### src/rtl/cache_mm_pkg.sv
// Shared definitions for the cache/main-memory request front-end.
//   ADDR_W / DATA_W : address and data widths of the controller (32 x 16-bit).
//   req_t           : one queued request {write, addr, data}.
//   state_t         : issue FSM states.
package cache_mm_pkg;

  localparam int ADDR_W = 5;
  localparam int DATA_W = 16;

  typedef struct packed {
    logic              write;
    logic [ADDR_W-1:0] addr;
    logic [DATA_W-1:0] data;
  } req_t;

  typedef enum logic [1:0] {
    IDLE = 2'd0,
    WR   = 2'd1,
    RD   = 2'd2
  } state_t;

endpackage

### src/rtl/req_fifo.sv
// Parameterised synchronous FIFO with first-word-fall-through read.
// Ports:
//   clk, rst       : clock, synchronous active-high reset
//   push_i, wdata_i: write one entry (ignored when full)
//   pop_i          : drop the head entry (ignored when empty)
//   rdata_o        : current head entry, valid whenever !empty_o
//   full_o, empty_o, count_o : occupancy status
module req_fifo #(
  parameter  int WIDTH = 22,
  parameter  int DEPTH = 4,
  localparam int PTR_W = $clog2(DEPTH),
  localparam int CNT_W = PTR_W + 1
) (
  input  logic             clk,
  input  logic             rst,
  input  logic             push_i,
  input  logic             pop_i,
  input  logic [WIDTH-1:0] wdata_i,
  output logic [WIDTH-1:0] rdata_o,
  output logic             full_o,
  output logic             empty_o,
  output logic [CNT_W-1:0] count_o
);

  logic [WIDTH-1:0] mem_q [DEPTH];
  logic [PTR_W-1:0] wr_ptr_q, rd_ptr_q;
  logic [CNT_W-1:0] count_q, count_d;
  logic             push_ok, pop_ok;

  assign full_o  = (count_q == CNT_W'(DEPTH));
  assign empty_o = (count_q == '0);
  assign count_o = count_q;
  assign rdata_o = mem_q[rd_ptr_q];

  assign push_ok = push_i && !full_o;
  assign pop_ok  = pop_i && !empty_o;

  always_comb begin
    count_d = count_q;
    case ({push_ok, pop_ok})
      2'b10:   count_d = count_q + CNT_W'(1);
      2'b01:   count_d = count_q - CNT_W'(1);
      default: count_d = count_q;
    endcase
  end

  // Storage is not reset; only the pointers define what is valid.
  always_ff @(posedge clk) begin
    if (push_ok) begin
      mem_q[wr_ptr_q] <= wdata_i;
    end
  end

  // DEPTH is a power of two, so pointer overflow gives the modulo wrap.
  always_ff @(posedge clk) begin
    if (rst) begin
      wr_ptr_q <= '0;
      rd_ptr_q <= '0;
      count_q  <= '0;
    end else begin
      if (push_ok) wr_ptr_q <= wr_ptr_q + PTR_W'(1);
      if (pop_ok)  rd_ptr_q <= rd_ptr_q + PTR_W'(1);
      count_q <= count_d;
    end
  end

endmodule

### src/rtl/cache_req_queue.sv
// Request front-end for the cache/main-memory controller.
// Buffers valid/ready requests in a FIFO and replays them one at a time onto
// the controller's level-sensitive enables, returning read data as a pulse.
// Ports:
//   clk, rst                         : clock, synchronous active-high reset
//   req_valid/req_ready/req_write/req_addr/req_data : upstream request port
//   enable_write/enable_read/addr_mm/data_in        : controller drive (registered)
//   ctrl_data_out                    : controller read data
//   rsp_valid/rsp_addr/rsp_data      : one-cycle read response
module cache_req_queue
  import cache_mm_pkg::*;
#(
  parameter int ADDR_W = cache_mm_pkg::ADDR_W,
  parameter int DATA_W = cache_mm_pkg::DATA_W,
  parameter int DEPTH  = 4,
  parameter int RD_LAT = 4
) (
  input  logic              clk,
  input  logic              rst,
  input  logic              req_valid,
  output logic              req_ready,
  input  logic              req_write,
  input  logic [ADDR_W-1:0] req_addr,
  input  logic [DATA_W-1:0] req_data,
  output logic              enable_write,
  output logic              enable_read,
  output logic [ADDR_W-1:0] addr_mm,
  output logic [DATA_W-1:0] data_in,
  input  logic [DATA_W-1:0] ctrl_data_out,
  output logic              rsp_valid,
  output logic [ADDR_W-1:0] rsp_addr,
  output logic [DATA_W-1:0] rsp_data
);

  localparam int REQ_W  = 1 + ADDR_W + DATA_W;
  localparam int FCNT_W = $clog2(DEPTH) + 1;
  localparam int WAIT_W = (RD_LAT > 1) ? $clog2(RD_LAT) : 1;

  logic [REQ_W-1:0]  head;
  logic              head_write;
  logic [ADDR_W-1:0] head_addr;
  logic [DATA_W-1:0] head_data;
  logic              fifo_full, fifo_empty, fifo_pop;
  logic [FCNT_W-1:0] fifo_count;
  logic              unused_fifo_full;

  state_t            state_q, state_d;
  logic [WAIT_W-1:0] wait_q, wait_d;
  logic              we_q, we_d, re_q, re_d;
  logic [ADDR_W-1:0] addr_q, addr_d;
  logic [DATA_W-1:0] din_q, din_d;
  logic              rsp_valid_q, rsp_valid_d;
  logic [ADDR_W-1:0] rsp_addr_q, rsp_addr_d;
  logic [DATA_W-1:0] rsp_data_q, rsp_data_d;

  // Ready is not-full only; a pop in the same cycle does not open a slot.
  assign req_ready = (fifo_count != FCNT_W'(DEPTH));
  assign unused_fifo_full = fifo_full;

  req_fifo #(
    .WIDTH (REQ_W),
    .DEPTH (DEPTH)
  ) u_fifo (
    .clk     (clk),
    .rst     (rst),
    .push_i  (req_valid && req_ready),
    .pop_i   (fifo_pop),
    .wdata_i ({req_write, req_addr, req_data}),
    .rdata_o (head),
    .full_o  (fifo_full),
    .empty_o (fifo_empty),
    .count_o (fifo_count)
  );

  assign head_write = head[REQ_W-1];
  assign head_addr  = head[DATA_W +: ADDR_W];
  assign head_data  = head[DATA_W-1:0];

  always_comb begin
    state_d     = state_q;
    wait_d      = wait_q;
    addr_d      = addr_q;
    din_d       = din_q;
    rsp_valid_d = 1'b0;
    rsp_addr_d  = rsp_addr_q;
    rsp_data_d  = rsp_data_q;
    fifo_pop    = 1'b0;
    case (state_q)
      IDLE: begin
        if (!fifo_empty) begin
          fifo_pop = 1'b1;
          addr_d   = head_addr;
          din_d    = head_data;
          wait_d   = WAIT_W'(RD_LAT - 1);
          state_d  = head_write ? WR : RD;
        end
      end
      WR: begin
        state_d = IDLE;
      end
      RD: begin
        // Sample on the last cycle enable_read is held; the pulse follows.
        if (wait_q == '0) begin
          rsp_valid_d = 1'b1;
          rsp_addr_d  = addr_q;
          rsp_data_d  = ctrl_data_out;
          state_d     = IDLE;
        end else begin
          wait_d = wait_q - WAIT_W'(1);
        end
      end
      default: state_d = IDLE;
    endcase
    // Enables are registered copies of the next state, so they are low in
    // IDLE and can never both be high.
    we_d = (state_d == WR);
    re_d = (state_d == RD);
  end

  always_ff @(posedge clk) begin
    if (rst) begin
      state_q     <= IDLE;
      wait_q      <= '0;
      we_q        <= 1'b0;
      re_q        <= 1'b0;
      addr_q      <= '0;
      din_q       <= '0;
      rsp_valid_q <= 1'b0;
      rsp_addr_q  <= '0;
      rsp_data_q  <= '0;
    end else begin
      state_q     <= state_d;
      wait_q      <= wait_d;
      we_q        <= we_d;
      re_q        <= re_d;
      addr_q      <= addr_d;
      din_q       <= din_d;
      rsp_valid_q <= rsp_valid_d;
      rsp_addr_q  <= rsp_addr_d;
      rsp_data_q  <= rsp_data_d;
    end
  end

  assign enable_write = we_q;
  assign enable_read  = re_q;
  assign addr_mm      = addr_q;
  assign data_in      = din_q;
  assign rsp_valid    = rsp_valid_q;
  assign rsp_addr     = rsp_addr_q;
  assign rsp_data     = rsp_data_q;

endmodule
### config.mk
export PLATFORM = asap7
export DESIGN_NAME = cache_req_queue
export DESIGN_NICKNAME = d
export VERILOG_FILES = /design/src/rtl/cache_mm_pkg.sv /design/src/rtl/req_fifo.sv /design/src/rtl/cache_req_queue.sv
export SDC_FILE = /design/constraint.sdc
export NUM_CORES = 1
export LEC_CHECK = 0
export BUFFER_PORTS_ARGS = -buffer_cell BUFx4_ASAP7_75t_R
export CORE_AREA = 1 1 12.4 18.2
export CORNER = BC
export DETAILED_ROUTE_END_ITERATION = 16
export DIE_AREA = 0 0 13.4 19.2
export HOLD_SLACK_MARGIN = 8.0
export PLACE_DENSITY = 0.71
export SLEW_MARGIN = 20
export SYNTH_ARGS = -nofsm -noshare
export SYNTH_HDL_FRONTEND = slang
export SYNTH_HIERARCHICAL = 1
export SYNTH_MINIMUM_KEEP_SIZE = 0
export SYNTH_SLANG_ARGS = --single-unit
### constraint.sdc
# times in ps, capacitances in fF
create_clock -name clk -period 320 [get_ports clk]
set_input_delay 48 -clock clk [delete_from_list [all_inputs] [get_ports clk]]
set_output_delay 48 -clock clk [all_outputs]
set_load 5 [all_outputs]
==> results of run 1 <==
registers in the layout (all words and copies together), names as in the netlist, named ones only:
| signal | cells |
|---|---|
| data_in | 16 |
| rsp_addr | 5 |
| rsp_data | 16 |
| rsp_valid | 1 |
| state_q | 2 |
| u_fifo/rd_ptr_q | 2 |
| u_fifo/count_o | 3 |
| u_fifo/mem_q | 88 |
| u_fifo/wr_ptr_q | 2 |
| wait_q | 2 |
| addr_mm | 5 |
worst max-delay path, delay by kind of cell (launching register included):
kind                   cells  cell delay [ps]
buffers and inverters      2               45
AND/OR/NAND/NOR            4              118
XOR/XNOR                   1               27
flip-flops                 1               60
final timing paths:
kind                             end  cells past startpoint
setup / recovery           flip-flop                      7
hold / removal             wait_q[0]                      3
setup reg to reg           flip-flop                      7
hold reg to reg   u_fifo/mem_q[2][1]                      2
metal layers:
metal | global-route usage | vias up | part of all wire
M1 | - | 2595 | -
M2 | 0.1847 | 3259 | 0.38
M3 | 0.1835 | 315 | 0.51
M4 | 0.02421 | 52 | 0.076
M5 | 0.02746 | 0 | 0.027
M6 | 0 | 0 | 0
M7 | 0 | - | 0
stage by stage:
stage          area, um^2  hold WS (ps)
6_report            109.6         12.59
5_1_grt             109.6         8.487
3_5_place_dp        102.4         44.62
2_1_floorplan       94.29         42.73
3_3_place_gp        102.4         44.59
4_1_cts             109.1         8.031
timing repair:
item / CTS / global route
endpoints found under the hold margin: 29 / 15
setup buffers: 0 / 0
setup endpoints to repair: 0 / 0
hold buffers: 15 / 8
power by group through the flow:
stage               Sequential [uW]  Combinational, uW  Clock (uW)
floorplan                      1170                717           0
global placement               1180                826           0
detailed placement             1180                835           0
CTS                            1160                843         728
global route                   1170                882         749
finish                         1160                842         721
final cells by class:
class	count	share of cell area
flip-flops and latches	144	0.3831
repair buffers	122	0.1078
clock buffers	25	0.04641
multi-input cells	425	0.3743
well taps	126	0.03351
inverters	125	0.05053
clock inverters	6	0.004255
==> results by group, run 1 <==
Status
  – Outcome: finished, final reports clean

Power
  – Logic pwr share: 0.309
  – Sequential group share of total power: 0.426
  – Internal power: 1958 uW
  – Peak ir drop on the vdd network: 7.110 mV
  – Net load switching power: 763.6 uW
  – P per Cell Area: 24830 nW/um^2
  – Clock power frac: 0.265
  – Sw frac: 0.2805
  – Overall power consumption: 2722 uW
  – Leakage power summed over all cells: 0.06950 uW

Floorplan
  – Rows: 63
  – Number of I/O pins: 87
  – Overall die width: 13.40 um
  – Die Outline Area: 257.3 um^2
  – Floorplan die height: 19.20 um
  – Core footprint: 192.9 um^2
  – Starting utilization of the core area: 0.4888

Critical path
  – Crit path DAT: 314 ps
  – Startpoint types: flip-flop
  – CP Max Fanout: 22
  – Register-to-register setup slack: 62 ps
  – Crit-path max cell delay: 60 ps
  – Data required time of the worst path: 376 ps
  – Source of the critical timing path: u_fifo/count_o[2]
  – Critical register-to-register path startpoint: u_fifo/count_o[2]
  – Worst Setup Path Type: reg2reg
  – Ordered list of cells on the worst path: AND3x1, OR3x2, INVx1, INVx1, OR3x1, XOR2x2, AND2x2
  – Crit path capture type: flip-flop
  – Cell with the biggest individual delay on the critical path: DFFHQNx1
  – Library cell appearing most often on the critical path: INVx1

Timing
  – Worst setup skew after layout: 4.358 ps
  – Setup repair after global routing missed its margin: false
  – Final hold violations: 0
  – Slew at the pin closest to its max-slew limit: 141.5 ps
  – Max Slew Vio Count: 0
  – Count of endpoints failing setup in the final report: 0
  – Ratio of final minimum period to clock period: 0.8065
  – Accumulated negative setup slack: 0 ps
  – Remaining max-slew budget at the tightest pin: 0.5578
  – F_max: 3875 MHz
  – Min Tclk post-route: 258.1 ps
  – Setup slack of the critical path after layout: 61.91 ps

Cells and area
  – Most common cell after layout, fill and taps aside: DFFHQNx1
  – Share of cells above drive strength 1: 0.4179
  – Layout overhead on the synthesized area: 16.28%
  – Layout net count: 876
  – Final-layout fill cell count: 1040
  – Sequential cell area: 42.01 um^2
  – Core Util, Final: 0.5684
  – Multi-input gate area in the final layout: 41.04 um^2
  – Most used cells in the layout excluding fill and tap cells: 143 x DFFHQNx1, 121 x INVx1, 87 x BUFx4, 69 x AO21x1, 68 x OA211x2
  – Number of inserted diodes: 0
  – Fin cells: 973

Global routing
  – Maximum number of pins on one net before global-route repair: 37
  – Number of global-route vias before repair: 5978
  – First-pass GRT wire length: 2.864 mm
  – Total Routing Usage GR: 0.08641
  – Grt total ovfl: 0

Clocking
  – Reg clk slew, reported paths: 12 ps
  – Inserted Clock Buffers: 17
  – CTS H-tree lvls: 4
  – Number of sinks driven by the clock tree: 144
  – Root buf cell: BUFx4
  – Insertion delay to the later sink of the worst-skew pair: 62 ps
  – Maximum number of buffers from clock root to sink: 2
  – Number of cells upsized or downsized after cts: 0
  – TritonCTS clock tree: built

Synthesis
  – Netlist Area Pre-Place: 94.29 um^2
  – Post-synthesis net count: 788
  – Warnings from Yosys: 33
  – Mean instance size in the synthesized netlist: 0.1262 um^2
  – Post-Syn Instances: 747

Placement
  – Pre-CTS setup slack: 55.43 ps
  – Port bufs: 86
  – Count of placed standard cells including taps: 919
  – GP Congestion: 0.5625
  – HPWL Detailed: 1.217 mm

Min path
  – Worst hold-check path type: in2reg
  – Hold path start: rst

Route
  – M3 Routed Length: 897 um
  – M4 Wirelength: 133 um
  – M2 Wirelength: 673 um
  – Via density per instance: 6.394
  – First-pass detailed-route iteration total: 4
  – DRT iter0 DRCs: 145
  – Via total after detailed routing: 6221
  – Total DRC errors in the routed layout: 0
  – Remaining antenna violation count after routing: 0
  – WL/cell: 1.801 um
  – Overall routed net length: 1.752 mm

Run
  – Maximum capacitance violations: 0
(Power assumes the default switching activity.)
==> run 2, diff against run 1 <==
- ABC_AREA: unset -> 1
- CORE_AREA: 1 1 12.4 18.2 -> 1 1 12.7 18.7
- DIE_AREA: 0 0 13.4 19.2 -> 0 0 13.7 19.7
- clock period: 320 -> 250 ps (I/O delays scaled with it)
==> results by group, run 2 <==
Status
  – Outcome: finished, final reports clean

Timing
  – Setup slack of the critical path after layout: 18.63 ps
  – Worst setup skew after layout: 5.075 ps
  – Ratio of final minimum period to clock period: 0.9255
  – Final hold violations: 0
  – Count of endpoints failing setup in the final report: 0
  – Remaining max-slew budget at the tightest pin: 0.5708
  – Worst hold slack after final layout: 12.74 ps
  – Max Slew Vio Count: 0
  – F_max: 4322 MHz
  – Slew at the pin closest to its max-slew limit: 137.3 ps
  – Setup repair after global routing missed its margin: false
  – Min Tclk post-route: 231.4 ps
  – Accumulated negative setup slack: 0 ps

Floorplan
  – Die Outline Area: 269.9 um^2
  – Core footprint: 204.7 um^2
  – Rows: 65
  – Overall die width: 13.70 um
  – Starting utilization of the core area: 0.4884
  – Floorplan die height: 19.70 um
  – Number of I/O pins: 87

Synthesis
  – Post-synthesis net count: 797
  – Netlist Area Pre-Place: 99.98 um^2
  – Post-Syn Instances: 756
  – Mean instance size in the synthesized netlist: 0.1322 um^2
  – Warnings from Yosys: 33

Route
  – Remaining antenna violation count after routing: 0
  – First-pass detailed-route iteration total: 4
  – Overall routed net length: 1.908 mm
  – Total DRC errors in the routed layout: 0
  – DRT iter0 DRCs: 109
  – Via density per instance: 6.692
  – WL/cell: 1.891 um
  – Via total after detailed routing: 6752

Critical path
  – Startpoint types: flip-flop
  – Crit path capture type: flip-flop
  – Crit path DAT: 281 ps
  – CP Max Fanout: 21
  – Worst reg2reg endpoint: u_fifo/mem_q[1][4]
  – Critical register-to-register path startpoint: u_fifo/count_o[2]
  – Worst Setup Path Type: reg2reg
  – R2R depth: 10
  – Data required time of the worst path: 300 ps
  – Register-to-register setup slack: 19 ps

Global routing
  – Total Routing Usage GR: 0.08904
  – Maximum number of pins on one net before global-route repair: 48
  – Number of global-route vias before repair: 6661
  – First-pass GRT wire length: 3.157 mm
  – Grt total ovfl: 0

Placement
  – Port bufs: 86
  – GP Congestion: 0.5285
  – Pre-CTS setup slack: 19.53 ps
  – HPWL Detailed: 1.329 mm
  – Count of placed standard cells including taps: 939

Min path
  – Worst hold-check path type: in2reg
  – Worst min-delay path endpoint: rsp_data[14]
  – Hold path start: ctrl_data_out[14]
  – Number of stages on the worst hold path: 4

Power
  – Leakage power summed over all cells: 0.06940 uW
  – Peak ir drop on the vdd network: 10.03 mV
  – P per Cell Area: 40240 nW/um^2

Clocking
  – Inserted Clock Buffers: 17
  – TritonCTS clock tree: built
  – Number of sinks driven by the clock tree: 144
  – Root buf cell: BUFx4
  – Reg clk slew, reported paths: 11 ps
  – Maximum number of buffers from clock root to sink: 2
  – Number of cells upsized or downsized after cts: 0
  – Insertion delay to the later sink of the worst-skew pair: 63 ps
  – CTS H-tree lvls: 4

Cells and area
  – Layout overhead on the synthesized area: 18.05%
  – Final-layout fill cell count: 1052
  – Core Util, Final: 0.5766
  – Most used cells in the layout excluding fill and tap cells: 178 x AO21x1, 144 x DFFHQNx1, 136 x OAI21x1, 87 x BUFx4, 80 x INVx1
  – Number of inserted diodes: 0
  – Largest reg by FF count: u_fifo/mem_q
  – Share of cells above drive strength 1: 0.2355
  – Fin cells: 1009
  – Largest register FFs: 88
  – Most common cell after layout, fill and taps aside: AO21x1
  – Layout net count: 908

Run
  – Maximum capacitance violations: 0
[run 2: worst max path at each step]
stage	cells past startpoint	startpoint	end
floorplan	10	u_fifo/count_o[0]	u_fifo/mem_q[2][12]
global placement	10	u_fifo/count_o[2]	u_fifo/mem_q[3][17]
detailed placement	10	u_fifo/count_o[2]	u_fifo/mem_q[3][17]
CTS	10	u_fifo/count_o[2]	u_fifo/mem_q[3][6]
global route	10	u_fifo/count_o[2]	u_fifo/mem_q[1][4]
finish	10	u_fifo/count_o[2]	u_fifo/mem_q[1][4]
[run 2: cell type report]
class                           instances  area, um^2  area share
Multi-Input combinational cell        469       48.67      0.4124
Sequential cell                       144       41.99      0.3558
Timing Repair Buffer                  152       14.27      0.1209
Clock buffer                           26       5.161     0.04373
Tap cell                              130       3.791     0.03212
Inverter                               83       3.703     0.03138
Clock inverter                          5      0.4374    0.003706
[run 2: metrics by stage]
stage	power [uW]	cell area, um^2
6_report	4750	118.0
5_1_grt	4900	118.0
3_5_place_dp	3845	109.6
3_3_place_gp	3816	109.6
4_1_cts	4771	118.0
2_1_floorplan	3549	99.98
[run 2: repair_timing]
item                      in CTS  in global routing
hold endpoints to repair     106                  0
hold buffers                  39                  0
setup buffers                  0                  0
[run 2: layer usage]
metal  wire [um]  track usage
M2           701       0.1851
M3          1038       0.2008
M4           119      0.01855
M5            48      0.02383
M6             0            0
M7             0            0
[run 2: report_power, final]
part,switching [uW],internal [uW]
clock network,347,584
logic,1260,847
registers,186,1530
[run 2: worst max-delay path, cell delays in order (launching register included)]
cell      delay (ps)
DFFHQNx1          45
INVx4             13
INVx1              7
OR3x1             21
AND2x2            16
INVx1              7
AOI21x1           18
AND2x4            34
BUFx6f            24
AO21x1            22
OAI21x1            6
==> run 3, diff against run 2 <==
- CORE_AREA: 1 1 12.7 18.7 -> 1 1 13.3 19.6
- DIE_AREA: 0 0 13.7 19.7 -> 0 0 14.3 20.6
- PLACE_DENSITY: 0.71 -> 0.65
==> results by group, run 3 (synthesized netlist as in run 2, its figures left out) <==
Power
  – Sequential group share of total power: 0.362
  – Net load switching power: 1788 uW
  – Sw frac: 0.3778
  – Overall power consumption: 4734 uW
  – Logic pwr share: 0.443
  – Leakage power summed over all cells: 0.06938 uW
  – Internal power: 2945 uW
  – P per Cell Area: 40080 nW/um^2
  – Peak ir drop on the vdd network: 7.934 mV
  – Clock power frac: 0.196

Run
  – Maximum capacitance violations: 0

Timing
  – Count of endpoints failing setup in the final report: 0
  – Max Slew Vio Count: 0
  – Worst setup skew after layout: 3.849 ps
  – F_max: 4266 MHz
  – Final hold violations: 0
  – Accumulated negative setup slack: 0 ps
  – Ratio of final minimum period to clock period: 0.9376
  – Remaining max-slew budget at the tightest pin: 0.6418
  – Setup slack of the critical path after layout: 15.60 ps
  – Min Tclk post-route: 234.4 ps
  – Slew at the pin closest to its max-slew limit: 114.6 ps
  – Setup repair after global routing missed its margin: false

Clocking
  – Number of sinks driven by the clock tree: 144
  – TritonCTS clock tree: built
  – Maximum number of buffers from clock root to sink: 2
  – Post-CTS setup repair buffer count: 0
  – Root buf cell: BUFx4
  – Number of cells upsized or downsized after cts: 0
  – Reg clk slew, reported paths: 12 ps
  – Insertion delay to the later sink of the worst-skew pair: 62 ps
  – Inserted Clock Buffers: 17
  – CTS H-tree lvls: 4

Global routing
  – Grt total ovfl: 0
  – GRT Max-Usage Layer: M2
  – Total Routing Usage GR: 0.08166
  – Number of global-route vias before repair: 6549
  – Maximum number of pins on one net before global-route repair: 47
  – M4 usage in global routing: 0.02562
  – GRT M3 Usage: 0.1736
  – First-pass GRT wire length: 3.151 mm
  – M2 Track Usage GR: 0.1737

Route
  – Total DRC errors in the routed layout: 0
  – M2 Wirelength: 731 um
  – Overall routed net length: 1.912 mm
  – Via total after detailed routing: 6691
  – Remaining antenna violation count after routing: 0
  – First-pass detailed-route iteration total: 4
  – Via density per instance: 6.592
  – M4 Wirelength: 143 um
  – WL/cell: 1.884 um
  – DRT iter0 DRCs: 133
  – M3 Routed Length: 991 um

Critical path
  – Worst Setup Path Type: reg2reg
  – CP Max Fanout: 24
  – Crit path capture type: flip-flop
  – Crit path DAT: 284 ps
  – Data required time of the worst path: 300 ps
  – Startpoint types: flip-flop

Cells and area
  – Fin cells: 1015
  – Final-layout fill cell count: 1127
  – Share of cells above drive strength 1: 0.2355
  – Most used cells in the layout excluding fill and tap cells: 178 x AO21x1, 144 x DFFHQNx1, 136 x OAI21x1, 87 x BUFx4, 80 x INVx1
  – Largest register FFs: 88
  – Core Util, Final: 0.5248
  – Layout net count: 908
  – Number of inserted diodes: 0
  – Layout overhead on the synthesized area: 18.14%
  – Most common cell after layout, fill and taps aside: AO21x1
  – Largest reg by FF count: u_fifo/mem_q

Floorplan
  – Die Outline Area: 294.6 um^2
  – Number of I/O pins: 87
  – Overall die width: 14.30 um
  – Rows: 68
  – Starting utilization of the core area: 0.4442
  – Floorplan die height: 20.60 um
  – Core footprint: 225.1 um^2

Placement
  – GP Congestion: 0.5594
  – Pre-CTS setup slack: 20.31 ps
  – HPWL Detailed: 1.326 mm
  – Count of placed standard cells including taps: 945
  – Port bufs: 86

Min path
  – Worst hold-check path type: in2reg

Status
  – Outcome: finished, final reports clean
-- run 3: changes by cell type in the layout (fill, tap and decap cells not counted), sizes merged --
cell,before,now
INV,88,89
BUF,178,177
-- run 3: cell type report --
type | instances | area (um^2) | share of cell area
clock buffer | 25 | 5.045 | 0.04271
clock inverter | 6 | 0.4666 | 0.003950
inverter | 83 | 3.703 | 0.03135
multi-input combinational | 469 | 48.67 | 0.4120
sequential | 144 | 41.99 | 0.3555
tap | 136 | 3.966 | 0.03358
timing repair buffer | 152 | 14.27 | 0.1208
-- run 3: power by group through the flow --
stage	combinational, uW	clock, uW	sequential [uW]
after detailed placement	2090	0	1740
final	2100	926	1710
after floorplan	1830	0	1720
after CTS	2110	934	1710
after global routing	2190	963	1730
after global placement	2070	0	1740
-- run 3: metrics by stage --
step	hold slack [ps]	area [um^2]
2_1_floorplan	33.84	99.98
3_3_place_gp	42.46	109.8
3_5_place_dp	42.60	109.8
4_1_cts	10.32	118.1
5_1_grt	9.378	118.1
6_report	12.09	118.1
-- run 3: layer usage --
metal / vias to the layer above / share of wire
M1: 2748 / -
M2: 3574 / 0.38
M3: 321 / 0.52
M4: 48 / 0.075
M5: 0 / 0.024
M6: 0 / 0
M7: - / 0
-- run 3: final timing paths --
kind | from | endpoint | slack [ps] | cells after the start
hold reg to reg | u_fifo/mem_q[3][8] | u_fifo/mem_q[3][8] | 43 | 2
setup reg to reg | u_fifo/count_o[2] | u_fifo/mem_q[1][3] | 16 | 10
hold / removal | ctrl_data_out[1] | rsp_data[1] | 12 | 4
setup / recovery | u_fifo/count_o[2] | u_fifo/mem_q[1][3] | 16 | 10
-- run 3: critical path, stage by stage (launching register included) --
cell,delay (ps)
DFFHQNx1,45
INVx4,14
INVx1,7
OR3x1,21
AND2x2,16
INVx1,7
AOI21x1,19
AND2x4,36
BUFx6f,23
AO21x1,21
OAI21x1,6
-- run 3: repair_timing --
item,4_1_cts,5_1_grt
hold buffers,39,0
endpoints found under the hold margin,106,0
setup endpoints to repair,0,0
